## src/rtl/simon_pkg.sv

```systemverilog
// Shared types and constants for the Simon game core: FSM states, Galois LFSR tap masks
// and a width helper.
package simon_pkg;

   typedef enum logic [2:0] {
      StIdle,
      StLoad,
      StShowOn,
      StShowOff,
      StWaitIn,
      StFail,
      StWin
   } state_e;

   // Right-shifting Galois masks: bit k-1 set for each x^k term (x^0 excluded).
   localparam logic [7:0]  TAPS8  = 8'hB8;
   localparam logic [15:0] TAPS16 = 16'hB400;
   localparam logic [23:0] TAPS24 = 24'hE10000;
   localparam logic [31:0] TAPS32 = 32'h80200003;

   function automatic int unsigned clog2(input int unsigned v);
      int unsigned r;
      r = 0;
      while ((64'd1 << r) < 64'(v)) r++;
      return r;
   endfunction

   function automatic logic [31:0] taps_for(input int unsigned w);
      case (w)
         8:       return {24'd0, TAPS8};
         24:      return {8'd0, TAPS24};
         32:      return TAPS32;
         default: return {16'd0, TAPS16};
      endcase
   endfunction

endpackage

```

## src/rtl/simon_lfsr.sv

```systemverilog
// Galois LFSR with synchronous parallel load; load takes priority over step.
module simon_lfsr #(
   parameter int unsigned   W    = 16,
   parameter logic [W-1:0] TAPS = 16'hB400,
   parameter logic [W-1:0] INIT = 16'hACE1
) (
   input  logic         clk,
   input  logic         rst,
   input  logic         load,
   input  logic [W-1:0] din,
   input  logic         step,
   output logic [W-1:0] q
);

   always_ff @(posedge clk or posedge rst) begin
      if (rst) begin
         q <= INIT;
      end else if (load) begin
         q <= din;
      end else if (step) begin
         q <= (q >> 1) ^ (q[0] ? TAPS : '0);
      end
   end

endmodule

```

## src/rtl/simon_engine.sv

```systemverilog
// Simon game core: replays a growing prefix of an LFSR-derived symbol sequence, then checks
// the player's entries against it, tracking score, best score, loss and win.
module simon_engine
   import simon_pkg::*;
#(
   parameter int unsigned        SYM_W      = 4,
   parameter int unsigned        MAX_ROUNDS = 39,
   parameter int unsigned        LFSR_W     = 16,
   parameter logic [LFSR_W-1:0] SEED       = 16'hACE1,
   parameter int unsigned        SHOW_TICKS = 1,
   parameter int unsigned        GAP_TICKS  = 1,
   localparam int unsigned       RND_W      = clog2(MAX_ROUNDS + 1)
) (
   input  logic             clk,
   input  logic             rst,
   input  logic             tick,
   input  logic             start,
   input  logic             submit,
   input  logic [SYM_W-1:0] guess,
   output logic [SYM_W-1:0] sym_out,
   output logic             sym_valid,
   output logic             first_flag,
   output logic             await_input,
   output logic [RND_W-1:0] round,
   output logic [RND_W-1:0] best,
   output logic             game_over,
   output logic             win
);

   localparam int unsigned        MAX_T = (SHOW_TICKS > GAP_TICKS) ? SHOW_TICKS : GAP_TICKS;
   localparam int unsigned        CNT_W = clog2(MAX_T + 1);
   localparam logic [CNT_W-1:0]   SHOW_C = CNT_W'(SHOW_TICKS);
   localparam logic [CNT_W-1:0]   GAP_C  = CNT_W'(GAP_TICKS);
   localparam logic [CNT_W-1:0]   ONE_C  = CNT_W'(1);
   localparam logic [RND_W-1:0]   MAX_R  = RND_W'(MAX_ROUNDS);
   localparam logic [RND_W-1:0]   ONE_R  = RND_W'(1);
   localparam logic [LFSR_W-1:0] TAPS   = LFSR_W'(taps_for(LFSR_W));

   state_e              state_q, state_d;
   logic [CNT_W-1:0]    cnt_q, cnt_d;
   logic [RND_W-1:0]    idx_q, idx_d;
   logic [RND_W-1:0]    round_d, best_d;
   logic                game_over_d, win_d;
   logic [LFSR_W-1:0]   seed_q, seed_d;
   logic [LFSR_W-1:0]   free_q, play_q, play_nxt;
   logic                play_load, play_step;
   logic                sym_valid_d;

   simon_lfsr #(.W(LFSR_W), .TAPS(TAPS), .INIT(SEED)) u_free (
      .clk  (clk),
      .rst  (rst),
      .load (1'b0),
      .din  ('0),
      .step (1'b1),
      .q    (free_q)
   );

   simon_lfsr #(.W(LFSR_W), .TAPS(TAPS), .INIT(SEED)) u_play (
      .clk  (clk),
      .rst  (rst),
      .load (play_load),
      .din  (seed_q),
      .step (play_step),
      .q    (play_q)
   );

   always_comb begin
      state_d     = state_q;
      cnt_d       = cnt_q;
      idx_d       = idx_q;
      round_d     = round;
      best_d      = best;
      game_over_d = game_over;
      win_d       = win;
      seed_d      = seed_q;
      play_load   = 1'b0;
      play_step   = 1'b0;

      if (start) begin
         state_d     = StLoad;
         round_d     = '0;
         game_over_d = 1'b0;
         win_d       = 1'b0;
         seed_d      = free_q;
      end else begin
         unique case (state_q)
            StLoad: begin
               play_load = 1'b1;
               idx_d     = '0;
               state_d   = StShowOn;
            end
            StShowOn: begin
               if (cnt_q == SHOW_C) state_d = StShowOff;
               else if (tick)       cnt_d   = cnt_q + ONE_C;
            end
            StShowOff: begin
               if (cnt_q == GAP_C) begin
                  if (idx_q == round) begin
                     play_load = 1'b1;
                     idx_d     = '0;
                     state_d   = StWaitIn;
                  end else begin
                     play_step = 1'b1;
                     idx_d     = idx_q + ONE_R;
                     state_d   = StShowOn;
                  end
               end else if (tick) begin
                  cnt_d = cnt_q + ONE_C;
               end
            end
            StWaitIn: begin
               if (submit) begin
                  if (guess != play_q[SYM_W-1:0]) begin
                     game_over_d = 1'b1;
                     state_d     = StFail;
                  end else if (idx_q != round) begin
                     play_step = 1'b1;
                     idx_d     = idx_q + ONE_R;
                  end else begin
                     round_d = round + ONE_R;
                     if (round_d > best) best_d = round_d;
                     if (round_d == MAX_R) begin
                        win_d   = 1'b1;
                        state_d = StWin;
                     end else begin
                        state_d = StLoad;
                     end
                  end
               end
            end
            StIdle, StFail, StWin: ;
            default: state_d = StIdle;
         endcase
      end

      if (state_d != state_q) cnt_d = '0;
   end

   // Registered display outputs are computed from next-state values so they align with state.
   always_comb begin
      play_nxt = play_q;
      if (play_load)      play_nxt = seed_q;
      else if (play_step) play_nxt = (play_q >> 1) ^ (play_q[0] ? TAPS : '0);
      sym_valid_d = (state_d == StShowOn);
   end

   always_ff @(posedge clk or posedge rst) begin
      if (rst) begin
         state_q     <= StIdle;
         cnt_q       <= '0;
         idx_q       <= '0;
         seed_q      <= SEED;
         round       <= '0;
         best        <= '0;
         game_over   <= 1'b0;
         win         <= 1'b0;
         sym_out     <= '0;
         sym_valid   <= 1'b0;
         first_flag  <= 1'b0;
         await_input <= 1'b0;
      end else begin
         state_q     <= state_d;
         cnt_q       <= cnt_d;
         idx_q       <= idx_d;
         seed_q      <= seed_d;
         round       <= round_d;
         best        <= best_d;
         game_over   <= game_over_d;
         win         <= win_d;
         sym_out     <= sym_valid_d ? play_nxt[SYM_W-1:0] : '0;
         sym_valid   <= sym_valid_d;
         first_flag  <= sym_valid_d && (idx_d == '0);
         await_input <= (state_d == StWaitIn);
      end
   end

endmodule

```

## config.mk

```make
export PLATFORM = ihp-sg13g2
export DESIGN_NAME = simon_engine
export DESIGN_NICKNAME = d
export VERILOG_FILES = /design/src/rtl/simon_pkg.sv /design/src/rtl/simon_lfsr.sv /design/src/rtl/simon_engine.sv
export SDC_FILE = /design/constraint.sdc
export NUM_CORES = 1
export LEC_CHECK = 0
export ABC_AREA = 0
export BUFFER_PORTS_ARGS = -buffer_cell sg13g2_buf_2
export CORE_MARGIN = 24
export CORE_UTILIZATION = 30
export DETAILED_ROUTE_END_ITERATION = 12
export PLACE_DENSITY = 0.58
export SETUP_SLACK_MARGIN = 0.05
export SYNTH_ARGS = -nofsm -noshare
export SYNTH_HDL_FRONTEND = slang
export SYNTH_HIERARCHICAL = 1
export SYNTH_SLANG_ARGS = --single-unit
```

## constraint.sdc

```tcl
create_clock -name clk -period 1.85 [get_ports clk]
set_clock_uncertainty 0.2 [all_clocks]
set_input_delay 0.37 -clock clk [delete_from_list [all_inputs] [get_ports clk]]
set_output_delay 0.37 -clock clk [all_outputs]
set_load 0.01 [all_outputs]
```

==> impl_metrics.tcl, run 1 <==
set metrics [dict create \
    drt-total-wl_microns 13900 \
    grt_pass1_wl_microns 22200 \
    grt_overflow 0 \
    instances_no_fill 584 \
    tap_cells 0 \
    pwr_density_cell_mw_per_mm2 531 \
    cp_slowest_cell "or4_1" \
    num-nets-final 594 \
    combPwrFrac 0.097 \
    internal-power_mw 4.07 \
    slowest_delay_ns 0.23 \
    clk_latency_ns 0.30 \
    htreeDepth 4 \
    p_leak_nw 1070 \
    dp.cells 556 \
    slew_headroom 0.905 \
    n_antenna_cell 0 \
    fin_crit_ns 1.72 \
    viasPerCell 5.86 \
    maxCapViolCount 0 \
    syn_inst 470 \
    fin_crit_sh 0.930 \
    drv_fanout 1 \
    path_cells "xnor2_1 > and4_1 > nand2_2 > or4_1 > a21o_1 > or4_1 > buf_4 > nor3_1" \
    drt_iter0_drc 162 \
    seqPwrFrac 0.531 \
    rsz0062_at_grt "no" \
    routabilityCongestion 0.477 \
    swShare 0.180 \
    yosys_warnings 5 \
    cts_made_buffers 17 \
    placeableCoreArea_sq_mm 0.0257 \
    holdWs_ns 0.0897 \
    path_buf_inv 1 \
    worst_path_most_repeated_cell "or4_1" \
    required_ns 1.81 \
    grt_max_degree 25 \
    max_clock_freq_mhz 581 \
    tightest_slew_ns 0.237 \
    vias 3425 \
    cts.sinks 79 \
    worstPathArrival_ns 1.68 \
    clkTransAtPathRegs_ns 0.03 \
    firstDrtPassIters 4 \
    ioPinCount 30 \
    critPathKind "reg -> reg" \
    final_area_sq_mm 0.00935 \
    cp_top_family "simple AND/OR/NAND/NOR gates" \
    vdd_drop_max_v 0.00549 \
    wl_per_cell_microns 23.8 \
    switchingPower_mw 0.895 \
    route.detailed.drc 0 \
    dp_slack_ns -0.0555 \
    dpl.hpwl_microns 10500 \
    std_cell_rows 42 \
    antenna_left 0 \
    root_buffer "buf_8" \
    end_kind "flop" \
    drive_gt1_frac 0.158 \
    violations "max-fanout violations" \
    grt_pass1_vias 3530 \
    synth_area_per_cell_sq_um 16.8 \
    final-max-slew-violation-count 0 \
    hold_viol_final 0 \
    placed_area_sq_mm 0.00847 \
    port_buffers 29 \
    hold_class "reg -> reg" \
    setup_viol 0 \
    die_w_microns 210 \
    die-area_sq_mm 0.0441 \
    track_usage 0.0434 \
    ctsHoldBuffers 0 \
    cts_max_path_buffers 2 \
    cp-start-kind "flop" \
    die_h_microns 210 \
    antenna_found_initial 0 \
    initial_utilization 0.307 \
    syn_area_sq_mm 0.00787 \
    area_delta_synth_final_pct 18.7 \
    setup_ws_ns 0.129 \
    p_clk_frac 0.372 \
    cts_tree "built" \
    status "finished with violations" \
    path_max_fanout 6 \
]
metal layers:
metal,global-route usage,wire length [microns],part of all wire
Metal2,0.113,7910,0.57
Metal3,0.0662,5790,0.42
Metal4,0,229,0.016
Metal5,0,0,0
layout make-up:
| cell class | count | area, sq um |
|---|---|---|
| fillers | 1656 | 16300 |
| flip-flops and latches | 79 | 3880 |
| multi-input cells | 329 | 3440 |
| repair buffers | 102 | 924 |
| clock buffers | 17 | 749 |
| inverters | 35 | 196 |
| tie cells | 21 | 152 |
| clock inverters | 1 | 5.44 |
flip-flops by register name, summed over array words and instances, names as in the netlist, 3 cells and up:
name / cells
sym_out: 4
round: 6
u_play/q: 16
idx_q: 6
seed_q: 16
state_q: 3
u_free/q: 16
best: 6
power groups by stage:
stage | logic [mW] | registers (mW) | clock network [mW]
after global placement | 0.460 | 2.65 | 0
after floorplan | 0.354 | 2.63 | 0
after global routing | 0.541 | 2.65 | 1.95
after CTS | 0.471 | 2.63 | 1.88
final | 0.483 | 2.63 | 1.84
after detailed placement | 0.466 | 2.65 | 0
worst reg2reg max path: stages (launching register included):
cell	delay, ns
dfrbpq_1	0.22
xnor2_1	0.12
and4_1	0.19
nand2_2	0.09
or4_1	0.23
a21o_1	0.12
or4_1	0.19
buf_4	0.10
nor3_1	0.12
stage by stage:
step,power [mW],TNS (ns),utilization
CTS,4.99,0,0.359
global placement,3.11,-0.00112,0.330
detailed placement,3.12,-0.236,0.330
finish,4.96,0,0.364
global route,5.14,0,0.364
floorplan,2.98,-0.00552,-
final timing paths:
path	start	endpoint	slack (ns)	depth (start not counted)
worst max-delay path	round[4]$_DFFE_PP0P_	sym_out[0]$_DFF_PP0_	0.13	8
worst min-delay path	win$_DFFE_PP0P_	win$_DFFE_PP0P_	0.09	2
worst max register to register	round[4]$_DFFE_PP0P_	sym_out[0]$_DFF_PP0_	0.13	8
worst min register to register	win$_DFFE_PP0P_	win$_DFFE_PP0P_	0.09	2
max in group asynchronous	rst	seed_q[3]$_DFFE_PP0P_	0.82	4
min in group asynchronous	rst	u_play/q[15]$_DFFE_PP1P_	0.13	2
timing repair:
action,4_1_cts,5_1_grt
setup endpoints to repair,0,15
setup buffers,0,10
gates resized for setup,0,8
cell usage in the layout (no fill, tap or decap), types with 18 or more instances in the layout:
cell type and count:
dfrbpq_1 76, buf_1 56, nand2_1 43, a21oi_1 41
o21ai_1 41, nor2_1 38, buf_2 36, inv_1 35
xnor2_1 24, tielo 20, mux2_1 18
No activity file was read; power rests on OpenSTA's default activity.
==> inputs of run 2 (changes only) <==
- CORE_ASPECT_RATIO: default -> 0.8
- CORE_MARGIN: 24 -> 25
- PLACE_DENSITY: 0.58 -> default
- PLACE_DENSITY_LB_ADDON: default -> 0.1
==> impl_metrics.tcl, run 2 (same netlist as run 1, synthesis figures left out) <==
set metrics [dict create \
    htreeDepth 4 \
    track_usage 0.0458 \
    clkTransAtPathRegs_ns 0.03 \
    wl_per_cell_microns 24.9 \
    instances_no_fill 600 \
    placeableCoreArea_sq_mm 0.0252 \
    final_common_cell "dfrbpq_1" \
    cts_tree "built" \
    drive_gt1_frac 0.173 \
    std_cell_rows 37 \
    ff2ff_path_depth 8 \
    dp_slack_ns -0.0734 \
    setup_ws_ns 0.0894 \
    grt_overflow 0 \
    die-area_sq_mm 0.0451 \
    critPathKind "reg -> reg" \
    critPathLaunch "state_q[1]$_DFF_PP0_" \
    die_w_microns 231 \
    fin_tns_setup_ns 0 \
    clk_latency_ns 0.30 \
    cts_made_buffers 17 \
    num-nets-final 610 \
    status "finished with violations" \
    antenna_left 0 \
    drt-total-wl_microns 14900 \
    initial_utilization 0.312 \
    timing.rr.end "first_flag$_DFF_PP0_" \
    root_buffer "buf_8" \
    fin_crit_ns 1.76 \
    setup_viol 0 \
    required_ns 1.81 \
    endpoint "first_flag$_DFF_PP0_" \
    reg2reg_slack_ns 0.09 \
    port_buffers 29 \
    r2r_start "state_q[1]$_DFF_PP0_" \
    pwr_density_cell_mw_per_mm2 526 \
    final_cell_mix "dfrbpq_1, buf_1, nand2_1" \
    cp-start-kind "flop" \
    vdd_drop_max_v 0.00834 \
    antenna_found_initial 0 \
    drt_iter0_drc 77 \
    ctsHoldBuffers 0 \
    path_max_fanout 6 \
    vias 3453 \
    hold_class "reg -> reg" \
    grt_pass1_wl_microns 23900 \
    dpl.hpwl_microns 11500 \
    p_leak_nw 1040 \
    end_kind "flop" \
    n_antenna_cell 0 \
    route.detailed.drc 0 \
    drv_fanout 1 \
    top_regs "seed_q: 16 flops, u_free/q: 16 flops, u_play/q: 16 flops" \
    cts.sinks 79 \
    tightest_slew_ns 0.253 \
    die_h_microns 195 \
    violations "max-fanout violations" \
    rsz0062_at_grt "yes" \
    dp.cells 569 \
    area_delta_synth_final_pct 21.1 \
    grt_max_degree 25 \
    max_clock_freq_mhz 568 \
    fin_crit_sh 0.952 \
    cts_max_path_buffers 2 \
    maxCapViolCount 0 \
    slew_headroom 0.899 \
    firstDrtPassIters 4 \
    ioPinCount 30 \
    hold_viol_final 0 \
    final-max-slew-violation-count 0 \
    grt_pass1_vias 3788 \
    worstPathArrival_ns 1.72 \
    routabilityCongestion 0.479 \
    viasPerCell 5.76 \
    tap_cells 0 \
]
[run 2: cell types whose count changed in the layout (fill, tap and decap cells not counted), sizes merged]
cell  before  now
buf      119  135
[run 2: final cells by class]
type	instances	area, sq um
clock inverter	1	5.44
multi-input combinational	329	3480
inverter	35	196
sequential	79	3880
fill	1600	15700
timing repair buffer	118	1070
clock buffer	17	749
tie	21	152
[run 2: layer usage]
layer	GRT usage	wire length, microns
Metal2	0.0985	7230
Metal5	0	0
Metal4	0	62
Metal3	0.0856	7620
[run 2: worst min path at each step]
stage / start / to / slack, ns / depth (start not counted)
floorplan: seed_q[14]$_DFFE_PP0P_ / u_play/q[14]$_DFFE_PP0P_ / 0.06 / 2
global placement: game_over$_DFFE_PP0P_ / game_over$_DFFE_PP0P_ / 0.08 / 2
detailed placement: seed_q[6]$_DFFE_PP1P_ / u_play/q[6]$_DFFE_PP1P_ / 0.08 / 2
CTS: seed_q[6]$_DFFE_PP1P_ / u_play/q[6]$_DFFE_PP1P_ / 0.09 / 2
global route: rst / u_free/q[1]$_DFFE_PP0P_ / 0.12 / 2
finish: seed_q[9]$_DFFE_PP0P_ / u_play/q[9]$_DFFE_PP0P_ / 0.09 / 2
[run 2: report_power, final]
part / internal, mW / switching (mW)
registers: 2.54 / 0.0913
logic: 0.266 / 0.265
clock network: 1.29 / 0.554
[run 2: per-stage QoR]
stage / total power, mW / hold WS, ns / util / instance area (sq um)
after CTS: 5.03 / 0.0912 / 0.372 / 9390
after global routing: 5.20 / 0.118 / 0.378 / 9530
final: 5.01 / 0.0873 / 0.378 / 9530
after global placement: 3.14 / 0.0794 / 0.341 / 8600
after floorplan: 2.98 / 0.0621 / - / 8040
after detailed placement: 3.14 / 0.0814 / 0.341 / 8600
[run 2: critical path, stage by stage, from the launching register on]
cell	delay, ns
dfrbpq_1	0.23
nor2_2	0.09
nand3_1	0.19
buf_1	0.13
nor4_2	0.18
a221oi_1	0.15
or4_1	0.24
buf_1	0.08
nor4_2	0.12
[run 2: timing repair]
item / CTS / global route
pin swaps: 1 / 11
endpoints found under the setup margin: 4 / 27
setup buffers: 2 / 11
resized for setup: 0 / 15
==> inputs of run 3 (changes only) <==
- SYNTH_HIERARCHICAL: 1 -> default
==> impl_metrics.tcl, run 3 <==
set metrics [dict create \
    status "finished with violations" \
    violations "max-fanout violations" \
    clk_latency_ns 0.30 \
    top_regs "seed_q: 16 flops, u_free.q: 16 flops, u_play.q: 16 flops" \
    fillers 1469 \
    die-area_sq_mm 0.0416 \
    grt_overflow 0 \
    pwr_density_cell_mw_per_mm2 541 \
    drt_iter0_drc 99 \
    timing.rr.end "best[3]$_DFFE_PP0P_" \
    tightest_slew_ns 0.256 \
    fin_crit_ns 1.71 \
    final_common_cell "dfrbpq_1" \
    synth-seq-cells 79 \
    synth_area_per_cell_sq_um 18.8 \
    cts.sinks 79 \
    power_mw 4.64 \
    track_usage 0.0453 \
    slowest_delay_ns 0.19 \
    final-max-slew-violation-count 0 \
    route.detailed.drc 0 \
    std_cell_rows 36 \
    final_cell_mix "dfrbpq_1, buf_1, buf_2" \
    root_buffer "buf_8" \
    maxCapViolCount 0 \
    wl_metal2_microns 6600 \
    end_kind "flop" \
    drv_fanout 1 \
    critPathKind "reg -> reg" \
    grt_pass1_wl_microns 21600 \
    path_buf_inv 2 \
    synth_most_common_cell "dfrbpq_1" \
    grt_max_degree 17 \
    drive_gt1_frac 0.172 \
    synthDistinctLibCells 36 \
    cp_top_family "simple AND/OR/NAND/NOR gates" \
    antenna_found_initial 0 \
    die_w_microns 222 \
    syn-num-nets 387 \
    worstPathArrival_ns 1.68 \
    seq_area_sq_mm 0.00388 \
    reg2reg_slack_ns 0.14 \
    route.metal3.wl_microns 6860 \
    viasPerCell 6.06 \
    num-nets-final 504 \
    ys_seq_area_frac 0.545 \
    cts_max_path_buffers 2 \
    yosys_warnings 1 \
    fin_util 0.367 \
    hold_depth 0 \
    yosys.area.top_type_share 0.545 \
    routabilityCongestion 0.498 \
    cts_tree "built" \
    ioPinCount 30 \
    required_ns 1.82 \
    grt_pass1_vias 3273 \
    n_antenna_cell 0 \
    vias 2992 \
    syn_inst 378 \
    p_leak_nw 975 \
    ctsHoldBuffers 0 \
    antenna_left 0 \
    min_from "u_free.q[9]$_DFF_PP0_" \
    hold_viol_final 0 \
    hold_class "reg -> reg" \
    ff2ff_path_depth 9 \
    die_h_microns 188 \
    area_delta_synth_final_pct 20.8 \
    cp_slowest_cell "dfrbpq_2" \
    synth.area.top_cells "dfrbpq_1, mux2_1, o21ai_1" \
    syn_area_sq_mm 0.00710 \
    path_max_fanout 5 \
    placeableCoreArea_sq_mm 0.0233 \
    multiInputGateArea_sq_mm 0.00279 \
    rsz0062_at_grt "yes" \
    setup_viol 0 \
    cp-start-kind "flop" \
    r2r_start "round[3]$_DFFE_PP0P_" \
    cts_made_buffers 17 \
    slew_headroom 0.898 \
    fin_crit_sh 0.926 \
    wl_per_cell_microns 27.4 \
    worstHoldEndpoint "u_free.q[8]$_DFF_PP0_" \
    path_cells "xor2_1 > nor4_2 > buf_2 > nand4_1 > buf_4 > or2_1 > o21ai_1 > a21o_2 > mux2_1" \
    synth_flop_cell "dfrbpq_1" \
    drt-total-wl_microns 13500 \
    synthTopCellsByCount "dfrbpq_1, inv_1, mux2_1" \
    port_buffers 29 \
    dpl.hpwl_microns 10300 \
    tap_cells 0 \
    firstDrtPassIters 4 \
    initial_utilization 0.304 \
    max_clock_freq_mhz 584 \
    vdd_drop_max_v 0.00389 \
    metal4_length_microns 71 \
    clkTransAtPathRegs_ns 0.03 \
    yosysTopAreaCell "dfrbpq_1" \
    htreeDepth 4 \
]
[run 3: changes by cell type in the layout (fill, tap and decap cells not counted), moves of 6 or more]
| cell | before | now |
|---|---|---|
| nor2b_1 | 13 | 7 |
| mux2_1 | 18 | 27 |
| tielo | 20 | 0 |
| mux2_2 | 12 | 0 |
| a21oi_1 | 40 | 17 |
| buf_1 | 66 | 72 |
| nor3_1 | 12 | 4 |
| xnor2_1 | 24 | 14 |
| nand2_1 | 44 | 22 |
| a22oi_1 | 5 | 20 |
| buf_8 | 8 | 1 |
| nor2_1 | 37 | 25 |
| o21ai_1 | 41 | 26 |
| xor2_1 | 4 | 16 |
[run 3: layout make-up]
type | count | share of cell area
clock inverter | 1 | 0.000635
inverter | 32 | 0.0205
multi-input combinational | 246 | 0.326
sequential | 79 | 0.453
clock buffer | 17 | 0.0874
timing repair buffer | 119 | 0.113
[run 3: layer usage]
layer / up-vias / track usage / part of all wire
Metal2: 1375 / 0.0965 / 0.49
Metal4: 2 / 0 / 0.0052
Metal5: - / 0 / 0.00066
Metal3: 20 / 0.0851 / 0.51
Metal1: 1595 / - / -
[run 3: worst max-delay path by stage]
stage                                startpoint             endpoint  slack, ns  cells after the start
after global placement                 guess[0]  best[3]$_DFFE_PP0P_      -0.11                      9
after CTS                 u_play.q[0]$_DFF_PP1_  best[3]$_DFFE_PP0P_       0.06                      8
after floorplan            round[0]$_DFFE_PP0P_  best[3]$_DFFE_PP0P_       0.05                      8
after global routing       round[0]$_DFFE_PP0P_  best[4]$_DFFE_PP0P_       0.02                      9
final                      round[3]$_DFFE_PP0P_  best[3]$_DFFE_PP0P_       0.14                      9
after detailed placement               guess[0]  best[3]$_DFFE_PP0P_      -0.15                      9
[run 3: cell families after synthesis]
logic type | share of synthesized area
AO/OA/AOI/OAI | 0.114
XOR/XNOR | 0.0614
flip-flops | 0.545
buffers and inverters | 0.0688
AND/OR/NAND/NOR | 0.141
multiplexers | 0.0690
[run 3: worst reg2reg max path, delay by kind of cell (launching register included)]
family,cells,stage delay [ns]
buffers and inverters,2,0.27
AO/OA/AOI/OAI,2,0.24
flip-flops,1,0.19
XOR/XNOR,1,0.11
AND/OR/NAND/NOR,3,0.43
multiplexers,1,0.17
[run 3: what timing repair did]
action,in CTS,in global routing
pin swaps,1,7
resized for setup,1,16
endpoints found under the setup margin,13,19
setup buffers,2,11
[run 3: metrics by stage]
step	cell area [sq um]	instances	hold WS (ns)	setup slack [ns]	TNS [ns]
floorplan	7100	378	-0.00689	0.0541	0
global placement	7640	463	-0.000713	-0.113	-0.712
detailed placement	7640	463	-0.00127	-0.148	-1.31
CTS	8420	483	0.00589	0.0572	0
global route	8570	494	0.0139	0.0229	0
finish	8570	494	0.00746	0.137	0
[run 3: power breakdown]
| group | total [mW] | internal [mW] | switching, mW |
|---|---|---|---|
| Combinational | 0.324 | 0.148 | 0.176 |
| Sequential | 2.48 | 2.43 | 0.0473 |
| Clock | 1.84 | 1.29 | 0.544 |
